This run uses the ASAP7 PDK with modified .lib files. The gates' delay, capacitance and power values were changed, so the results differ from those of the original ASAP7. The other PDK files (.lef, .gds, wire RC) are unchanged.

## src/rtl/write_pointer_full_block.sv

```systemverilog
// write_pointer_full_block: write-side pointer, full/almost-full/level and sticky overflow for the async FIFO
module write_pointer_full_block #(
  parameter int addr_size          = 4,
  parameter int almost_full_margin = 2
) (
  input  logic                 write_clock_i,
  input  logic                 write_reset_n_i,
  input  logic                 write_enable_i,
  input  logic                 overflow_clear_i,
  input  logic [addr_size:0]   read_to_write_pointer_i,
  output logic                 write_accept_o,
  output logic [addr_size-1:0] write_address_o,
  output logic [addr_size:0]   write_pointer_o,
  output logic                 write_full_o,
  output logic                 write_almost_full_o,
  output logic [addr_size:0]   write_level_o,
  output logic                 overflow_o
);
  localparam logic [addr_size:0] af_level = (addr_size+1)'((1 << addr_size) - almost_full_margin);
  logic [addr_size:0] wbin_q, wbin_d, wgray_q, wgray_d, level_q, level_d, rbin;
  logic full_q, full_d, afull_q, afull_d, ovf_q, ovf_d;
  always_comb begin
    rbin = '0;
    for (int i = 0; i <= addr_size; i++) rbin[i] = ^(read_to_write_pointer_i >> i);
  end
  assign write_accept_o = write_enable_i & ~full_q;
  assign wbin_d  = wbin_q + (addr_size+1)'(write_accept_o);
  assign wgray_d = (wbin_d >> 1) ^ wbin_d;
  // full when the next write pointer is one lap ahead of the read pointer
  assign full_d  = wgray_d == {~read_to_write_pointer_i[addr_size:addr_size-1],
                               read_to_write_pointer_i[addr_size-2:0]};
  assign level_d = wbin_d - rbin;
  assign afull_d = level_d >= af_level;
  assign ovf_d   = (write_enable_i & full_q) | (ovf_q & ~overflow_clear_i);
  always_ff @(posedge write_clock_i or negedge write_reset_n_i) begin
    if (!write_reset_n_i) begin
      wbin_q  <= '0;
      wgray_q <= '0;
      level_q <= '0;
      full_q  <= 1'b0;
      afull_q <= 1'b0;
      ovf_q   <= 1'b0;
    end else begin
      wbin_q  <= wbin_d;
      wgray_q <= wgray_d;
      level_q <= level_d;
      full_q  <= full_d;
      afull_q <= afull_d;
      ovf_q   <= ovf_d;
    end
  end
  assign write_address_o     = wbin_q[addr_size-1:0];
  assign write_pointer_o     = wgray_q;
  assign write_full_o        = full_q;
  assign write_almost_full_o = afull_q;
  assign write_level_o       = level_q;
  assign overflow_o          = ovf_q;
endmodule

```

## config.mk

```make
export PLATFORM = asap7
export DESIGN_NAME = write_pointer_full_block
export DESIGN_NICKNAME = d
export VERILOG_FILES = /design/src/rtl/write_pointer_full_block.sv
export SDC_FILE = /design/constraint.sdc
export NUM_CORES = 1
export LEC_CHECK = 0
export ABC_AREA = 1
export BUFFER_PORTS_ARGS = -buffer_cell BUFx2_ASAP7_75t_R
export CORE_UTILIZATION = 56
export CORNER = WC
export CTS_CLUSTER_DIAMETER = 8
export DETAILED_ROUTE_END_ITERATION = 10
export HOLD_SLACK_MARGIN = 6.0
export PLACE_DENSITY_LB_ADDON = 0.08
export SLEW_MARGIN = 20
export SYNTH_ARGS = -nofsm -noshare
export SYNTH_HDL_FRONTEND = slang
export SYNTH_SLANG_ARGS = --single-unit
export WC_NLDM_LIB_FILES = /design/modified/asap7sc7p5t_AO_RVT_SS_nldm_211120.lib /design/modified/asap7sc7p5t_INVBUF_RVT_SS_nldm_220122.lib /design/modified/asap7sc7p5t_OA_RVT_SS_nldm_211120.lib /design/modified/asap7sc7p5t_SIMPLE_RVT_SS_nldm_211120.lib /design/modified/asap7sc7p5t_SEQ_RVT_SS_nldm_220123.lib
```

## constraint.sdc

```tcl
# times in ps, capacitances in fF
create_clock -name write_clock_i -period 410 [get_ports write_clock_i]
set_input_delay 41 -clock write_clock_i [delete_from_list [all_inputs] [get_ports write_clock_i]]
set_output_delay 41 -clock write_clock_i [all_outputs]
set_load 2 [all_outputs]
```

## asap7_excerpts/config.mk

```make
# From asap7/config.mk (excerpt)
# A value set with ?= is a default, which the design's own settings replace.
export DONT_USE_CELLS          = *x1p*_ASAP7* *xp*_ASAP7*
export DONT_USE_CELLS          += SDF* ICG*
export IO_PLACER_H             ?= M4
export IO_PLACER_V             ?= M5
export MIN_ROUTING_LAYER       ?= M2
export MIN_CLK_ROUTING_LAYER   ?= M4
export MAX_ROUTING_LAYER       ?= M7
```

## asap7_excerpts/tech.lef

```lef
# From asap7/lef/asap7_tech_1x_201209.lef (excerpt)
LAYER M2
  TYPE ROUTING ;
  DIRECTION HORIZONTAL ;
  WIDTH 0.018 ;
  PITCH 0.045 0.036 ;
END M2
LAYER M3
  TYPE ROUTING ;
  DIRECTION VERTICAL ;
  PITCH 0.036 ;
  WIDTH 0.018 ;
END M3
LAYER M4
  TYPE ROUTING ;
  DIRECTION HORIZONTAL ;
  PITCH 0.048 ;
  WIDTH 0.024 ;
END M4
LAYER M5
  TYPE ROUTING ;
  DIRECTION VERTICAL ;
  PITCH 0.048 ;
  WIDTH 0.024 ;
END M5
LAYER M6
  TYPE ROUTING ;
  DIRECTION HORIZONTAL ;
  PITCH 0.064 ;
  WIDTH 0.032 ;
END M6
LAYER M7
  TYPE ROUTING ;
  DIRECTION VERTICAL ;
  PITCH 0.064 ;
  WIDTH 0.032 ;
  TYPE ROUTING ;
  DIRECTION VERTICAL ;
END M7
# From asap7/lef/asap7sc7p5t_28_R_1x_220121a.lef (excerpt)
SITE asap7sc7p5t
  CLASS CORE ;
  SIZE 0.054 BY 0.270 ;
END asap7sc7p5t
```

## asap7_excerpts/setRC.tcl

```tcl
# From asap7/setRC.tcl (excerpt)
# kohm/um and fF/um, for estimates until the routed wires are extracted.
set_layer_rc -layer M2 -resistance 4.62311E-02 -capacitance 1.84542E-01
set_layer_rc -layer M3 -resistance 3.63251E-02 -capacitance 1.53955E-01
set_layer_rc -layer M4 -resistance 2.03083E-02 -capacitance 1.89434E-01
set_layer_rc -layer M5 -resistance 1.93005E-02 -capacitance 1.71593E-01
set_layer_rc -layer M6 -resistance 1.18619E-02 -capacitance 1.76146E-01
set_layer_rc -layer M7 -resistance 1.25311E-02 -capacitance 1.47030E-01
set_wire_rc -signal -resistance 3.23151E-02 -capacitance 1.73323E-01
set_wire_rc -clock -resistance 5.13971E-02 -capacitance 1.44549E-01
```

## asap7_excerpts/modified/cells.lib

```liberty
/* modified .lib: these are not the original PDK's values */
/* Excerpt of the modified library that the flow read. Cells: for some kinds of gate, the type with
   the most instances after synthesis of run 1. It also covers part of the worst setup path after
   synthesis of run 1. Some of that path's arcs have their delay table, with only the index points
   near the path's slews and loads. Of an arc's conditions, only those that set its delay on the
   path are kept. Further tables are examples, with their first few index points only. All files
   have the units and conditions of the first. Everything else is left out. */
/* /design/modified/asap7sc7p5t_AO_RVT_SS_nldm_211120.lib (modified) */
library (asap7sc7p5t_AO_RVT_SS_nldm_211120) {
  delay_model : table_lookup;
  capacitive_load_unit (1,ff);
  leakage_power_unit : "1pW";
  time_unit : "1ps";
  voltage_unit : "1V";
  input_threshold_pct_fall : 50;
  input_threshold_pct_rise : 50;
  nom_voltage : 0.63;
  output_threshold_pct_fall : 50;
  output_threshold_pct_rise : 50;
  slew_lower_threshold_pct_fall : 10;
  slew_lower_threshold_pct_rise : 10;
  slew_upper_threshold_pct_fall : 90;
  slew_upper_threshold_pct_rise : 90;
  lu_table_template (delay_template_7x7_x1) {
    variable_1 : input_net_transition;
    variable_2 : total_output_net_capacitance;
  }
  cell (AO22x1_ASAP7_75t_R) {
    area : 0.13122;
    leakage_power () {
      value : 3609.19;
    }
    pin (Y) {
      direction : output;
      function : "(A1 * A2) + (B1 * B2)";
      max_capacitance : 46.08;
      timing () {
        related_pin : "A1";
        timing_sense : positive_unate;
        timing_type : combinational;
        cell_rise (delay_template_7x7_x1) {
          index_1 ("5, 10, 20");
          index_2 ("0.72, 1.44");
          values ( \
            "35.2661, 41.8346", \
            "36.8355, 43.4034", \
            "39.8286, 46.3894" \
          );
        }
      }
    }
    pin (A1) {
      direction : input;
      capacitance : 0.406476;
      rise_capacitance : 0.406476;
      fall_capacitance : 0.40484;
    }
    pin (A2) {
      direction : input;
      capacitance : 0.445394;
      rise_capacitance : 0.442616;
      fall_capacitance : 0.445394;
    }
    pin (B1) {
      direction : input;
      capacitance : 0.432678;
      rise_capacitance : 0.432678;
      fall_capacitance : 0.42708;
    }
    pin (B2) {
      direction : input;
      capacitance : 0.462596;
      rise_capacitance : 0.462596;
      fall_capacitance : 0.462382;
    }
  }
}
/* /design/modified/asap7sc7p5t_INVBUF_RVT_SS_nldm_220122.lib (modified) */
library (asap7sc7p5t_INVBUF_RVT_SS_nldm_211120) {
  lu_table_template (delay_template_7x7_x1) {
    variable_1 : input_net_transition;
    variable_2 : total_output_net_capacitance;
  }
  power_lut_template (power_template_7x7_x1) {
    variable_1 : input_transition_time;
    variable_2 : total_output_net_capacitance;
  }
  cell (BUFx6f_ASAP7_75t_R) {
    area : 0.1458;
    leakage_power () {
      value : 6562.94;
    }
    pin (Y) {
      direction : output;
      function : "A";
      max_capacitance : 184.32;
      timing () {
        related_pin : "A";
        timing_sense : positive_unate;
        timing_type : combinational;
        cell_fall (delay_template_7x7_x1) {
          index_1 ("5, 10");
          index_2 ("2.88, 5.76, 11.52");
          values ( \
            "27.1843, 31.1073, 37.6413", \
            "29.3771, 33.226, 39.7031" \
          );
        }
      }
    }
    pin (A) {
      direction : input;
      capacitance : 1.06328;
      rise_capacitance : 1.06328;
      fall_capacitance : 1.06212;
    }
  }
  cell (INVx1_ASAP7_75t_R) {
    area : 0.04374;
    leakage_power () {
      value : 905.162;
    }
    pin (Y) {
      direction : output;
      function : "!A";
      max_capacitance : 46.08;
      timing () {
        related_pin : "A";
        timing_sense : negative_unate;
        timing_type : combinational;
        cell_rise (delay_template_7x7_x1) {
          index_1 ("20, 40, 80");
          index_2 ("1.44, 2.88");
          values ( \
            "19.0274, 27.8498", \
            "25.4849, 35.0605", \
            "34.2014, 47.4278" \
          );
        }
      }
      internal_power () {
        related_pin : "A";
        rise_power (power_template_7x7_x1) {
          index_1 ("5, 10, 20");
          index_2 ("0.72, 1.44, 2.88");
          values ( \
            "0.0987548, 0.100279, 0.101363", \
            "0.0959317, 0.0981047, 0.0993822", \
            "0.092697, 0.0941994, 0.0958003" \
          );
        }
      }
    }
    pin (A) {
      direction : input;
      capacitance : 0.671369;
      rise_capacitance : 0.671369;
      fall_capacitance : 0.67061;
    }
  }
}
/* /design/modified/asap7sc7p5t_OA_RVT_SS_nldm_211120.lib (modified) */
library (asap7sc7p5t_OA_RVT_SS_nldm_211120) {
  lu_table_template (delay_template_7x7_x1) {
    variable_1 : input_net_transition;
    variable_2 : total_output_net_capacitance;
  }
  cell (OAI21x1_ASAP7_75t_R) {
    area : 0.11664;
    leakage_power () {
      value : 3493.85;
    }
    pin (Y) {
      direction : output;
      function : "(!A1 * !A2) + (!B)";
      max_capacitance : 46.08;
      timing () {
        related_pin : "A2";
        timing_sense : negative_unate;
        timing_type : combinational;
        cell_rise (delay_template_7x7_x1) {
          index_1 ("10, 20, 40, 80");
          index_2 ("0.72, 1.44, 2.88");
          values ( \
            "14.8997, 19.106, 27.4792", \
            "17.2108, 21.4379, 29.7746", \
            "20.9446, 25.7249, 34.4639", \
            "25.9567, 31.986, 42.3465" \
          );
        }
      }
    }
    pin (A1) {
      direction : input;
      capacitance : 0.98711;
      rise_capacitance : 0.98711;
      fall_capacitance : 0.977741;
    }
    pin (A2) {
      direction : input;
      capacitance : 0.839392;
      rise_capacitance : 0.839392;
      fall_capacitance : 0.837599;
    }
    pin (B) {
      direction : input;
      capacitance : 1.12086;
      rise_capacitance : 1.11997;
      fall_capacitance : 1.12086;
    }
  }
}
/* /design/modified/asap7sc7p5t_SIMPLE_RVT_SS_nldm_211120.lib (modified) */
library (asap7sc7p5t_SIMPLE_RVT_SS_nldm_211120) {
  lu_table_template (delay_template_7x7_x1) {
    variable_1 : input_net_transition;
    variable_2 : total_output_net_capacitance;
  }
  power_lut_template (power_template_7x7_x1) {
    variable_1 : input_transition_time;
    variable_2 : total_output_net_capacitance;
  }
  cell (AND2x4_ASAP7_75t_R) {
    area : 0.1458;
    leakage_power () {
      value : 9033.84;
    }
    pin (Y) {
      direction : output;
      function : "(A * B)";
      max_capacitance : 184.32;
      timing () {
        related_pin : "A";
        timing_sense : positive_unate;
        timing_type : combinational;
        cell_rise (delay_template_7x7_x1) {
          index_1 ("5, 10, 20");
          index_2 ("2.88, 5.76, 11.52");
          values ( \
            "28.2137, 34.0135, 44.2678", \
            "29.6716, 35.456, 45.7229", \
            "32.3466, 38.1275, 48.3999" \
          );
        }
      }
    }
    pin (A) {
      direction : input;
      capacitance : 1.00045;
      rise_capacitance : 1.00045;
      fall_capacitance : 0.979929;
    }
    pin (B) {
      direction : input;
      capacitance : 0.960617;
      rise_capacitance : 0.960051;
      fall_capacitance : 0.960617;
    }
  }
  cell (FAx1_ASAP7_75t_R) {
    area : 0.20412;
    leakage_power () {
      value : 5748.14;
    }
    pin (CON) {
      direction : output;
      function : "(!A * !B) + (!A * !CI) + (!B * !CI)";
      max_capacitance : 46.08;
      timing () {
        related_pin : "CI";
        timing_sense : negative_unate;
        timing_type : combinational;
        when : "(A * !B)";
        cell_fall (delay_template_7x7_x1) {
          index_1 ("20, 40");
          index_2 ("1.44, 2.88");
          values ( \
            "21.0157, 29.66", \
            "25.6332, 34.0765" \
          );
        }
      }
    }
    pin (SN) {
      direction : output;
      function : "(A * B * !CI) + (A * !B * CI) + (!A * B * CI) + (!A * !B * !CI)";
      max_capacitance : 46.08;
    }
    pin (A) {
      direction : input;
      capacitance : 2.20266;
      rise_capacitance : 2.20266;
      fall_capacitance : 2.19834;
    }
    pin (B) {
      direction : input;
      capacitance : 2.4101;
      rise_capacitance : 2.40876;
      fall_capacitance : 2.4101;
    }
    pin (CI) {
      direction : input;
      capacitance : 1.82889;
      rise_capacitance : 1.82286;
      fall_capacitance : 1.82889;
    }
  }
  cell (NAND2x1_ASAP7_75t_R) {
    area : 0.08748;
    leakage_power () {
      value : 1203.48;
    }
    pin (Y) {
      direction : output;
      function : "(!A) + (!B)";
      max_capacitance : 46.08;
      timing () {
        related_pin : "B";
        timing_sense : negative_unate;
        timing_type : combinational;
        cell_rise (delay_template_7x7_x1) {
          index_1 ("10, 20");
          index_2 ("1.44, 2.88, 5.76");
          values ( \
            "13.4284, 20.1377, 33.3305", \
            "15.847, 22.6255, 35.8958" \
          );
        }
      }
      internal_power () {
        related_pin : "B";
        rise_power (power_template_7x7_x1) {
          index_1 ("5, 10");
          index_2 ("0.72, 1.44");
          values ( \
            "0.100642, 0.10379", \
            "0.0965088, 0.10045" \
          );
        }
      }
    }
    pin (A) {
      direction : input;
      capacitance : 1.16537;
      rise_capacitance : 1.16537;
      fall_capacitance : 1.12445;
    }
    pin (B) {
      direction : input;
      capacitance : 1.1648;
      rise_capacitance : 1.16468;
      fall_capacitance : 1.1648;
    }
  }
  cell (NOR2x1_ASAP7_75t_R) {
    area : 0.08748;
    leakage_power () {
      value : 2786.21;
    }
    pin (Y) {
      direction : output;
      function : "(!A * !B)";
      max_capacitance : 46.08;
    }
    pin (A) {
      direction : input;
      capacitance : 1.05303;
      rise_capacitance : 1.02266;
      fall_capacitance : 1.05303;
    }
    pin (B) {
      direction : input;
      capacitance : 1.07033;
      rise_capacitance : 1.07033;
      fall_capacitance : 1.0684;
    }
  }
  cell (NOR2x2_ASAP7_75t_R) {
    area : 0.1458;
    pin (Y) {
      direction : output;
      function : "(!A * !B)";
      max_capacitance : 92.16;
      timing () {
        related_pin : "A";
        timing_sense : negative_unate;
        timing_type : combinational;
        cell_fall (delay_template_7x7_x1) {
          index_1 ("40, 80, 160");
          index_2 ("1.44, 2.88, 5.76");
          values ( \
            "20.196, 24.2666, 30.8443", \
            "27.8152, 33.2741, 42.1942", \
            "38.664, 46.0706, 58.7309" \
          );
        }
      }
    }
    pin (A) {
      direction : input;
      capacitance : 2.02735;
      rise_capacitance : 1.96956;
      fall_capacitance : 2.02735;
    }
    pin (B) {
      direction : input;
      capacitance : 2.15849;
      rise_capacitance : 2.15849;
      fall_capacitance : 2.15566;
    }
  }
  cell (TIEHIx1_ASAP7_75t_R) {
    area : 0.04374;
    leakage_power () {
      value : 1.63635;
    }
    pin (H) {
      direction : output;
      function : "1";
    }
  }
  cell (XOR2x2_ASAP7_75t_R) {
    area : 0.16038;
    leakage_power () {
      value : 5595.6;
    }
    pin (Y) {
      direction : output;
      function : "(A * !B) + (!A * B)";
      max_capacitance : 92.16;
      timing () {
        related_pin : "B";
        timing_sense : negative_unate;
        timing_type : combinational;
        when : "A";
        cell_rise (delay_template_7x7_x1) {
          index_1 ("10, 20");
          index_2 ("2.88, 5.76, 11.52");
          values ( \
            "56.8547, 67.3697, 86.8074", \
            "60.4603, 70.966, 90.4134" \
          );
        }
      }
    }
    pin (A) {
      direction : input;
      capacitance : 0.847255;
      rise_capacitance : 0.783507;
      fall_capacitance : 0.847255;
    }
    pin (B) {
      direction : input;
      capacitance : 0.901156;
      rise_capacitance : 0.901156;
      fall_capacitance : 0.893152;
    }
  }
}
/* /design/modified/asap7sc7p5t_SEQ_RVT_SS_nldm_220123.lib (modified) */
library (asap7sc7p5t_SEQ_RVT_SS_nldm_220123) {
  lu_table_template (delay_template_7x7) {
    variable_1 : input_net_transition;
    variable_2 : total_output_net_capacitance;
  }
  power_lut_template (passive_power_template_7x1) {
    variable_1 : input_transition_time;
  }
  cell (DFFASRHQNx1_ASAP7_75t_R) {
    area : 0.37908;
    leakage_power () {
      value : 8769.61;
    }
    pin (QN) {
      direction : output;
      function : "IQN";
      max_capacitance : 46.08;
      timing () {
        related_pin : "CLK";
        timing_sense : non_unate;
        timing_type : rising_edge;
        cell_rise (delay_template_7x7) {
          index_1 ("5, 10");
          index_2 ("0.72, 1.44, 2.88");
          values ( \
            "50.5254, 55.9731, 65.0063", \
            "51.7596, 57.2171, 66.2477" \
          );
        }
      }
    }
    pin (CLK) {
      direction : input;
      capacitance : 0.564177;
      rise_capacitance : 0.564177;
      fall_capacitance : 0.563415;
      internal_power () {
        when : "(!D * !RESETN * !SETN * !QN)";
        rise_power (passive_power_template_7x1) {
          index_1 ("5, 10");
          values ( \
            "0.248354, 0.246514" \
          );
        }
      }
    }
    pin (D) {
      direction : input;
      capacitance : 0.686154;
      rise_capacitance : 0.686154;
      fall_capacitance : 0.678201;
    }
    pin (RESETN) {
      direction : input;
      capacitance : 0.915233;
      rise_capacitance : 0.915233;
      fall_capacitance : 0.911386;
    }
    pin (SETN) {
      direction : input;
      capacitance : 1.33433;
      rise_capacitance : 1.33433;
      fall_capacitance : 1.33367;
    }
    ff (IQN,IQNN) {
      clear : "!SETN";
      clocked_on : "CLK";
      next_state : "!D";
      preset : "!RESETN";
    }
  }
}
```

(results with the modified .lib)
# [Use of the excerpt's cells after synthesis of run 1]
[synth_cell_usage] cell_type="INVx1" count=38 total_area_um2=1.662
[synth_cell_usage] cell_type="NAND2x1" count=28 total_area_um2=2.449
[synth_cell_usage] cell_type="DFFASRHQNx1" count=17 total_area_um2=6.444
[synth_cell_usage] cell_type="XOR2x2" count=10 total_area_um2=1.604
[synth_cell_usage] cell_type="OAI21x1" count=8 total_area_um2=0.933
[synth_cell_usage] cell_type="NOR2x1" count=6 total_area_um2=0.525
[synth_cell_usage] cell_type="BUFx6f" count=3 total_area_um2=0.437
[synth_cell_usage] cell_type="NOR2x2" count=2 total_area_um2=0.292
[synth_cell_usage] cell_type="FAx1" count=1 total_area_um2=0.204
[synth_cell_usage] cell_type="AND2x4" count=1 total_area_um2=0.146
[synth_cell_usage] cell_type="AO22x1" count=1 total_area_um2=0.131
[synth_cell_usage] cell_type="TIEHIx1" count=1 total_area_um2=0.044
[synth_cell_usage] cell_type="other types (9)" count=24 total_area_um2=3.353
[synth_cell_usage] cell_type="all cells" count=140 total_area_um2=18.225

# [Slew, load and delay along the worst setup path after synthesis of run 1]
# OpenSTA, ideal clock, no wires.
[synth_launch] kind="input-to-reg" input_arrival_ps=41.0
[synth_path_arcs] cell_type="BUFx6f" arc="A->Y" edge_in_out="fall->fall" input_transition_ps=0.0 load_cap_fF=5.83 arc_delay_ps=29.1
[synth_path_arcs] cell_type="XOR2x2" arc="B->Y" edge_in_out="fall->rise" input_transition_ps=19.9 load_cap_fF=6.19 arc_delay_ps=72.4
[synth_path_arcs] cell_type="NOR2x2" arc="A->Y" edge_in_out="rise->fall" input_transition_ps=53.1 load_cap_fF=2.99 arc_delay_ps=27.5
[synth_path_arcs] cell_type="OAI21x1" arc="A2->Y" edge_in_out="fall->rise" input_transition_ps=27.4 load_cap_fF=2.12 arc_delay_ps=27.0
[synth_path_arcs] cell_type="NAND3x1" arc="A->Y" edge_in_out="rise->fall" input_transition_ps=41.1 load_cap_fF=3.99 arc_delay_ps=25.2
[synth_path_arcs] cell_type="INVx1" arc="A->Y" edge_in_out="fall->rise" input_transition_ps=34.2 load_cap_fF=1.82 arc_delay_ps=26.1
[synth_path_arcs] cell_type="FAx1" arc="CI->CON" edge_in_out="rise->fall" input_transition_ps=32.9 load_cap_fF=2.32 arc_delay_ps=29.2
[synth_path_arcs] cell_type="NAND3x1" arc="B->Y" edge_in_out="fall->rise" input_transition_ps=45.0 load_cap_fF=1.84 arc_delay_ps=27.9
[synth_path_arcs] cell_type="INVx1" arc="A->Y" edge_in_out="rise->fall" input_transition_ps=34.4 load_cap_fF=0.84 arc_delay_ps=16.6
[synth_path_arcs] cell_type="OAI21x1" arc="A2->Y" edge_in_out="fall->rise" input_transition_ps=16.7 load_cap_fF=1.16 arc_delay_ps=19.1
[synth_path_arcs] cell_type="NAND2x1" arc="B->Y" edge_in_out="rise->fall" input_transition_ps=29.8 load_cap_fF=1.16 arc_delay_ps=13.0
[synth_path_arcs] cell_type="NAND2x1" arc="B->Y" edge_in_out="fall->rise" input_transition_ps=14.3 load_cap_fF=1.79 arc_delay_ps=16.1
[synth_path_arcs] cell_type="OAI21x1" arc="B->Y" edge_in_out="rise->fall" input_transition_ps=25.9 load_cap_fF=0.68 arc_delay_ps=16.0
[synth_capture] arrival_time_ps=386.1 t_required_ps=401.5 setup_slack_ps=15.3

(results with the modified .lib)
==> results of run 1 <==
-- report_power, final --
part | internal (mW) | leakage, nW | switching [mW]
clock | 0.00670 | 4.92 | 0.0133
combinational | 0.0803 | 192 | 0.118
sequential | 0.0808 | 91.5 | 0.0138
-- layout make-up --
cell class | instances | area (um^2) | share of cell area (%)
clock buffers | 4 | 0.3062 | 1.369
tie cells | 17 | 0.7436 | 3.325
inverters | 42 | 1.925 | 8.605
multi-input cells | 77 | 9.390 | 41.98
well taps | 40 | 1.166 | 5.215
flip-flops and latches | 17 | 6.444 | 28.81
repair buffers | 32 | 2.391 | 10.69
-- state kept, by name, indices dropped and copies added (netlist names) --
name                 count
overflow_o               1
write_pointer_o          4
write_full_o             1
write_level_o            5
write_almost_full_o      1
wbin_q                   5
-- critical path: stages, from the launching register on --
cell and delay (ps):
DFFASRHQNx1 81, NAND2x2 32, NOR2x1 26, INVx1 23, NAND2x1 20, NAND3x1 24
INVx1 22, FAx1 40, NAND3x1 22, INVx1 17, OAI21x1 15, NAND2x1 15
NAND2x1 14, INVx1 14
-- through the flow --
step                      utilization, %  instances  setup slack (ps)  instance area (um^2)  power (mW)
final                              73.05        229             21.65                 22.37      0.3131
after global routing               73.05        229             1.907                 22.37      0.3269
after CTS                          72.71        228             14.01                 22.26      0.3144
after detailed placement           71.24        222             6.283                 21.81      0.2953
after global placement             71.24        222             14.72                 21.81      0.2936
after floorplan                        -        156             15.35                 18.92      0.2651
-- cells by family (layout without fill, tap and decap cells) --
group,count (synthesis),after routing,synth area share (%)
adder cells (fa/ha/maj),1,1,1.120
AO/OA/AOI/OAI,11,11,6.960
XOR/XNOR,13,13,11.44
buffers and inverters,45,78,12.88
other,1,17,0.2400
flip-flops,17,17,35.36
AND/OR/NAND/NOR,52,52,32.00
-- per-layer routing --
| layer | share of wire (%) | routed length, um | vias up |
|---|---|---|---|
| M2 | 36 | 88 | 557 |
| M1 | - | - | 474 |
| M6 | 0 | 0 | 0 |
| M4 | 12 | 29 | 12 |
| M7 | 0 | 0 | - |
| M3 | 46 | 112 | 52 |
| M5 | 5.3 | 13 | 0 |
-- path summary, 6_finish.rpt --
path                                      start                to  slack [ps]  cells after the start
worst max-delay path               write_full_o  write_level_o[4]          22                     13
worst min-delay path             write_enable_i        overflow_o          11                      2
worst max register to register     write_full_o  write_level_o[4]          22                     13
worst min register to register       overflow_o        overflow_o          84                      2
max in group asynchronous       write_reset_n_i        overflow_o         350                      2
min in group asynchronous       write_reset_n_i  write_level_o[3]          24                      2
-- timing repair --
action | CTS | global route
resized for setup | 0 | 1
hold endpoints to repair | 18 | 0
setup buffers | 0 | 1
endpoints found under the setup margin | 0 | 2
hold buffers | 2 | 0
-- cells in the mapped netlist (all sizes together) --
cell | count | share of area (%)
INV | 42 | 10
NAND2 | 31 | 16
DFFASRHQN | 17 | 35
NAND3 | 10 | 8.8
XOR2 | 10 | 8.8
NOR2 | 8 | 4.5
OAI21 | 8 | 5.1
BUF | 3 | 2.4
XNOR2 | 3 | 2.6
AND2 | 2 | 1.3
AO21 | 1 | 0.48
AO22 | 1 | 0.72
AOI21 | 1 | 0.64
FA | 1 | 1.1
NOR3 | 1 | 1.6
TIEHI | 1 | 0.24
==> out/metrics.cfg, run 1 <==
[sta]
finalSetupViolCount = 0
final.min_clock_period_ps = 388.4
max_freq_mhz = 2575
slew_violations = 0
hold_violation_count_in_the_final_report = 0
period_share_pct = 94.72
unrepaired_setup_endpoints_after_global_routing = false
maxSlewHeadroom_pct = 50.35
setup-tns-final_ps = 0
clock-skew-final_ps = 7.641
worst-slew-pin-transition_ps = 158.9
worst_hold_slack_ps = 11.08

[worst_setup_path]
crit_path_launch_type = register
critical_path_peak_fanout = 5
path_class = reg2reg
worstSetupEndpointType = register
critical_path_arrival_ps = 448
cp_data_required_time_ps = 470

[cts]
clk_path_buf_depth = 2
worst_skew_pair.late_latency_ps = 80
cts.sink_count = 17
clk_pin_slew_ps = 60
cts_tree = done
number_of_buffers_inserted_during_clock_tree_synthesis = 3
htree_levels = 1
clockRootBuffer = BUFx2

[drt]
detail_route.drc_violations = 0
drtPass1Iterations = 2
drt-wirelength-per-cell_um = 1.066
antenna_left = 0
wl_um = 244
avgViaCountPerCell = 4.782
route.vias.total = 1095
first_iter_violations = 3

[cells_and_area]
num_antenna_cells = 0
drive_gt1_share_pct = 32.80
mostFrequentLayoutCell = INVx1
fill_cells = 173
layout.cells.most_common_list = INVx1 (37), BUFx2 (31), NAND2x1 (28), DFFASRHQNx1 (17), TIEHIx1 (17)
synthToLayoutAreaGrowth_pct = 22.72
layout_nets = 200

[synthesis]
fraction_of_the_yosys_area_taken_by_sequential_cells_pct = 35.36
synth.ff_latch_count = 17
synth.lib_cells_used.distinct = 21
synth.cell_area_um2 = 18.23
yosysWarningCount = 1
synth_cells = 140
postSynthAreaPerCell_um2 = 0.1302

[pwr]
ir_drop_mv = 7.965
cell_pwr_density_nw_per_um2 = 14000
power_leakage_nw = 288.4

[place]
detailed_placement_hpwl_um = 221
port_buffers = 26
globalplace.congestion = 0.4581

[outcome]
status = finished clean

[floorplan]
die-area_um2 = 59.35
coreArea_um2 = 30.62
initial_util_pct = 59.52
die-width_um = 7.704
io_pins = 27
fp-row-count = 20
dieHeight_um = 7.704

[grt]
grt_start_max_net_pins = 18
grt_use_total_pct = 5.716
via_count_of_the_first_global_routing_pass = 1046
grt_use_m2_pct = 13.11
global_route.peak_usage_layer = M2
overflow = 0
first_pass_grt_wire_length_um = 440
gr-usage-m3_pct = 10.70
grtUsagem4_pct = 1.612

[min_path]
worstHoldPathType = in2reg

[job]
timing.max_cap.violations = 0

Note: power is estimated with default switching activity, not from simulation.
==> inputs of run 2 (changes only) <==
--- a/config.mk
+++ b/config.mk
@@ -5,9 +5,8 @@
 export SDC_FILE = /design/constraint.sdc
 export NUM_CORES = 1
 export LEC_CHECK = 0
-export ABC_AREA = 1
 export BUFFER_PORTS_ARGS = -buffer_cell BUFx2_ASAP7_75t_R
-export CORE_UTILIZATION = 56
+export CORE_UTILIZATION = 54
 export CORNER = WC
 export CTS_CLUSTER_DIAMETER = 8
 export DETAILED_ROUTE_END_ITERATION = 10
(results with the modified .lib)
==> run 2 against run 1 <==
  * Clock power about the same
  * Design area increased by 0.52%
  * Worst setup slack got worse by 140 ps
  * Sequential power decreased by 1%
  * Die area decreased by 11%
  * Final cell count decreased by 4.4%
  * Wire length increased by 13%
  * The run now ends with setup timing unresolved
  * Via count decreased by 0.18%
  * Critical path depth decreased by 1
  * Non-clock buffer count increased by 29
  * Highest routed layer unchanged
==> out/metrics.cfg, run 2 <==
[outcome]
violations = setup timing
status = complete, but fails checks

[synthesis]
postSynth.asyncResetShare_pct = 100.0  ; unchanged
synth.top_cells.by_count = INVx1 (24), DFFASRHQNx1 (17), XNOR2x2 (15)
synth_top_cells_by_area = DFFASRHQNx1 (43%), XNOR2x2 (16%), INVx1 (7.0%)
fraction_of_the_yosys_area_taken_by_sequential_cells_pct = 43.04  ; +7.7 points
dominant_synthesized_flop_cell = DFFASRHQNx1
synth.lib_cells_used.distinct = 26  ; +24%
synth.most_common_cell = INVx1
yosys.area.top_type = DFFASRHQNx1
synth.ff_latch_count = 17  ; unchanged
synth.cell_area_um2 = 14.97  ; -18%
postSynthAreaPerCell_um2 = 0.1497  ; +15%
synth_top_cell_area_share_pct = 43.04  ; +7.7 points
yosysWarningCount = 1  ; unchanged
synth_cells = 100  ; -29%

[grt]
overflow = 0  ; unchanged
via_count_of_the_first_global_routing_pass = 1119  ; +7.0%
first_pass_grt_wire_length_um = 463  ; +5.2%
grt_use_total_pct = 7.227  ; +1.5 points
grt_start_max_net_pins = 18  ; unchanged

[cells_and_area]
layout.cells.most_common_list = BUFx3 (31), BUFx2 (30), INVx1 (24), DFFASRHQNx1 (17), TIEHIx1 (17)
layout_nets = 192  ; -4.0%
finalCoreUtilization_pct = 83.67  ; +11 points
synthToLayoutAreaGrowth_pct = 50.14
num_antenna_cells = 0  ; unchanged
drive_gt1_share_pct = 59.67  ; +27 points
mostFrequentLayoutCell = BUFx3
final-instance-count-excl-fill = 219  ; -4.4%

[place]
dp_worst_setup_slack_ps = -214.3  ; -220.6 ps
place.detailed.instances = 206  ; -7.2%
detailed_placement_hpwl_um = 221.1  ; about the same
port_buffers = 26  ; unchanged
globalplace.congestion = 0.4770  ; +4.1%

[floorplan]
die-area_um2 = 52.78  ; -11%
coreArea_um2 = 26.87  ; -12%
fp-row-count = 19  ; -5.0%
die-width_um = 7.265  ; -5.7%
io_pins = 27  ; unchanged
initial_util_pct = 55.73  ; -3.8 points
dieHeight_um = 7.265  ; -5.7%

[sta]
period_share_pct = 128.6  ; +34 points
worst_case_setup_margin_in_the_final_layout_ps = -117.1  ; -138.8 ps
unrepaired_setup_endpoints_after_global_routing = true
hold_violation_count_in_the_final_report = 0  ; unchanged
finalSetupViolCount = 5  ; +5
worst-slew-pin-transition_ps = 163.8  ; +4.960 ps
clock-skew-final_ps = 8.909  ; +1.268 ps
slew_violations = 0  ; unchanged
maxSlewHeadroom_pct = 48.80  ; -1.6 points
final.min_clock_period_ps = 527.1  ; +138.8 ps
max_freq_mhz = 1897  ; -26%

[worst_setup_path]
worstSetupEndpointType = register
cp_num_buf_inv = 2  ; -2
crit_path_top_delay_cell = OR5x1
crit_path_max_incr_delay_ps = 69  ; -12 ps
critical_path_peak_fanout = 2  ; -3
kind_of_cell_with_the_highest_combined_delay_on_the_critical_path = XOR/XNOR gates
path_class = in2reg
cp_data_required_time_ps = 472  ; +2 ps
cp_cell_sequence = BUFx12f, XOR2x2, XNOR2x2, XOR2x2, XNOR2x2, AND2x4, FAx1, INVx1, OR5x1, OA211x2, XOR2x2, AO31x2
crit_path_launch_type = input pin
critical_path_arrival_ps = 589  ; +141 ps
cp_common_cell = XOR2x2

[drt]
detail_route.drc_violations = 0  ; unchanged
drt-wirelength-per-cell_um = 1.260  ; +18%
avgViaCountPerCell = 4.991  ; +4.4%
drtPass1Iterations = 2  ; unchanged
wl_um = 276  ; +13%
route.vias.total = 1093  ; -0.18%
antenna_left = 0  ; unchanged
first_iter_violations = 24  ; +21

[cts]
clockRootBuffer = BUFx2
cts.sink_count = 17  ; unchanged
number_of_buffers_inserted_during_clock_tree_synthesis = 3  ; unchanged
clk_pin_slew_ps = 64  ; +4 ps
clk_path_buf_depth = 2  ; unchanged
htree_levels = 1  ; unchanged
cts_tree = done
worst_skew_pair.late_latency_ps = 84  ; +4 ps

[job]
timing.max_cap.violations = 0  ; unchanged

[pwr]
cell_pwr_density_nw_per_um2 = 15520  ; +11%
power_leakage_nw = 353.1  ; +22%
ir_drop_mv = 9.505  ; +19%

[min_path]
worstHoldPathType = in2async

-- run 2: layout make-up --
class,instances,area [um^2]
clock buffer,3,0.2187
clock inverter,1,0.07290
fill,111,4.389
inverter,27,1.298
multi-input combinational,55,7.246
sequential,17,6.444
tap,38,1.108
tie,17,0.7436
timing repair buffer,61,5.351
-- run 2: repair_timing --
| item | in CTS | in global routing |
|---|---|---|
| hold endpoints to repair | 18 | 1 |
| setup endpoints to repair | 5 | 5 |
| pin swaps | 4 | 4 |
| setup buffers | 4 | 2 |
| hold buffers | 2 | 1 |
| gates resized for setup | 8 | 0 |
-- run 2: report_power, final --
part / internal, mW / switching (mW) / total, mW / leakage [nW]
Sequential: 0.0818 / 0.0115 / 0.0935 / 91.2
Combinational: 0.136 / 0.0988 / 0.235 / 257
Clock: 0.00553 / 0.0148 / 0.0203 / 4.64
-- run 2: logic make-up after synthesis --
kind of cell	Yosys count	synth area share (%)
buf+inv	27	8.666
simple gates	23	14.41
xor+xnor	20	21.52
flops	17	43.04
compound gates	11	10.71
fa+ha+maj	1	1.363
other cells	1	0.2921
-- run 2: stage by stage --
step	cell area (um^2)	hold slack (ps)	power [mW]	TNS, ps
finish	22.48	22.59	0.3489	-321.8
global route	22.48	23.71	0.3617	-353.9
CTS	22.23	6.755	0.3491	-306.8
detailed placement	21.07	86.63	0.3208	-591.2
global placement	21.07	85.80	0.3174	-559.1
floorplan	15.73	22.07	0.2562	-422.7
-- run 2: final timing paths --
check                                            start                   to  slack [ps]  cells past startpoint
min in group write_clock_i            overflow_clear_i           overflow_o          27                      4
min                                    write_reset_n_i   write_pointer_o[3]          23                      2
max in group asynchronous              write_reset_n_i     write_level_o[2]         351                      2
min reg2reg                                 overflow_o           overflow_o          86                      2
max reg2reg                               write_full_o  write_almost_full_o         -88                     11
max                         read_to_write_pointer_i[4]  write_almost_full_o        -117                     12
-- run 2: per-layer routing --
| metal | up-vias | global-route usage, % | routed length [um] |
|---|---|---|---|
| M7 | - | 0 | 0 |
| M6 | 0 | 0 | 0 |
| M5 | 0 | 3.904 | 17 |
| M4 | 19 | 3.087 | 27 |
| M3 | 52 | 15.41 | 141 |
| M2 | 576 | 13.08 | 90 |
| M1 | 446 | - | - |
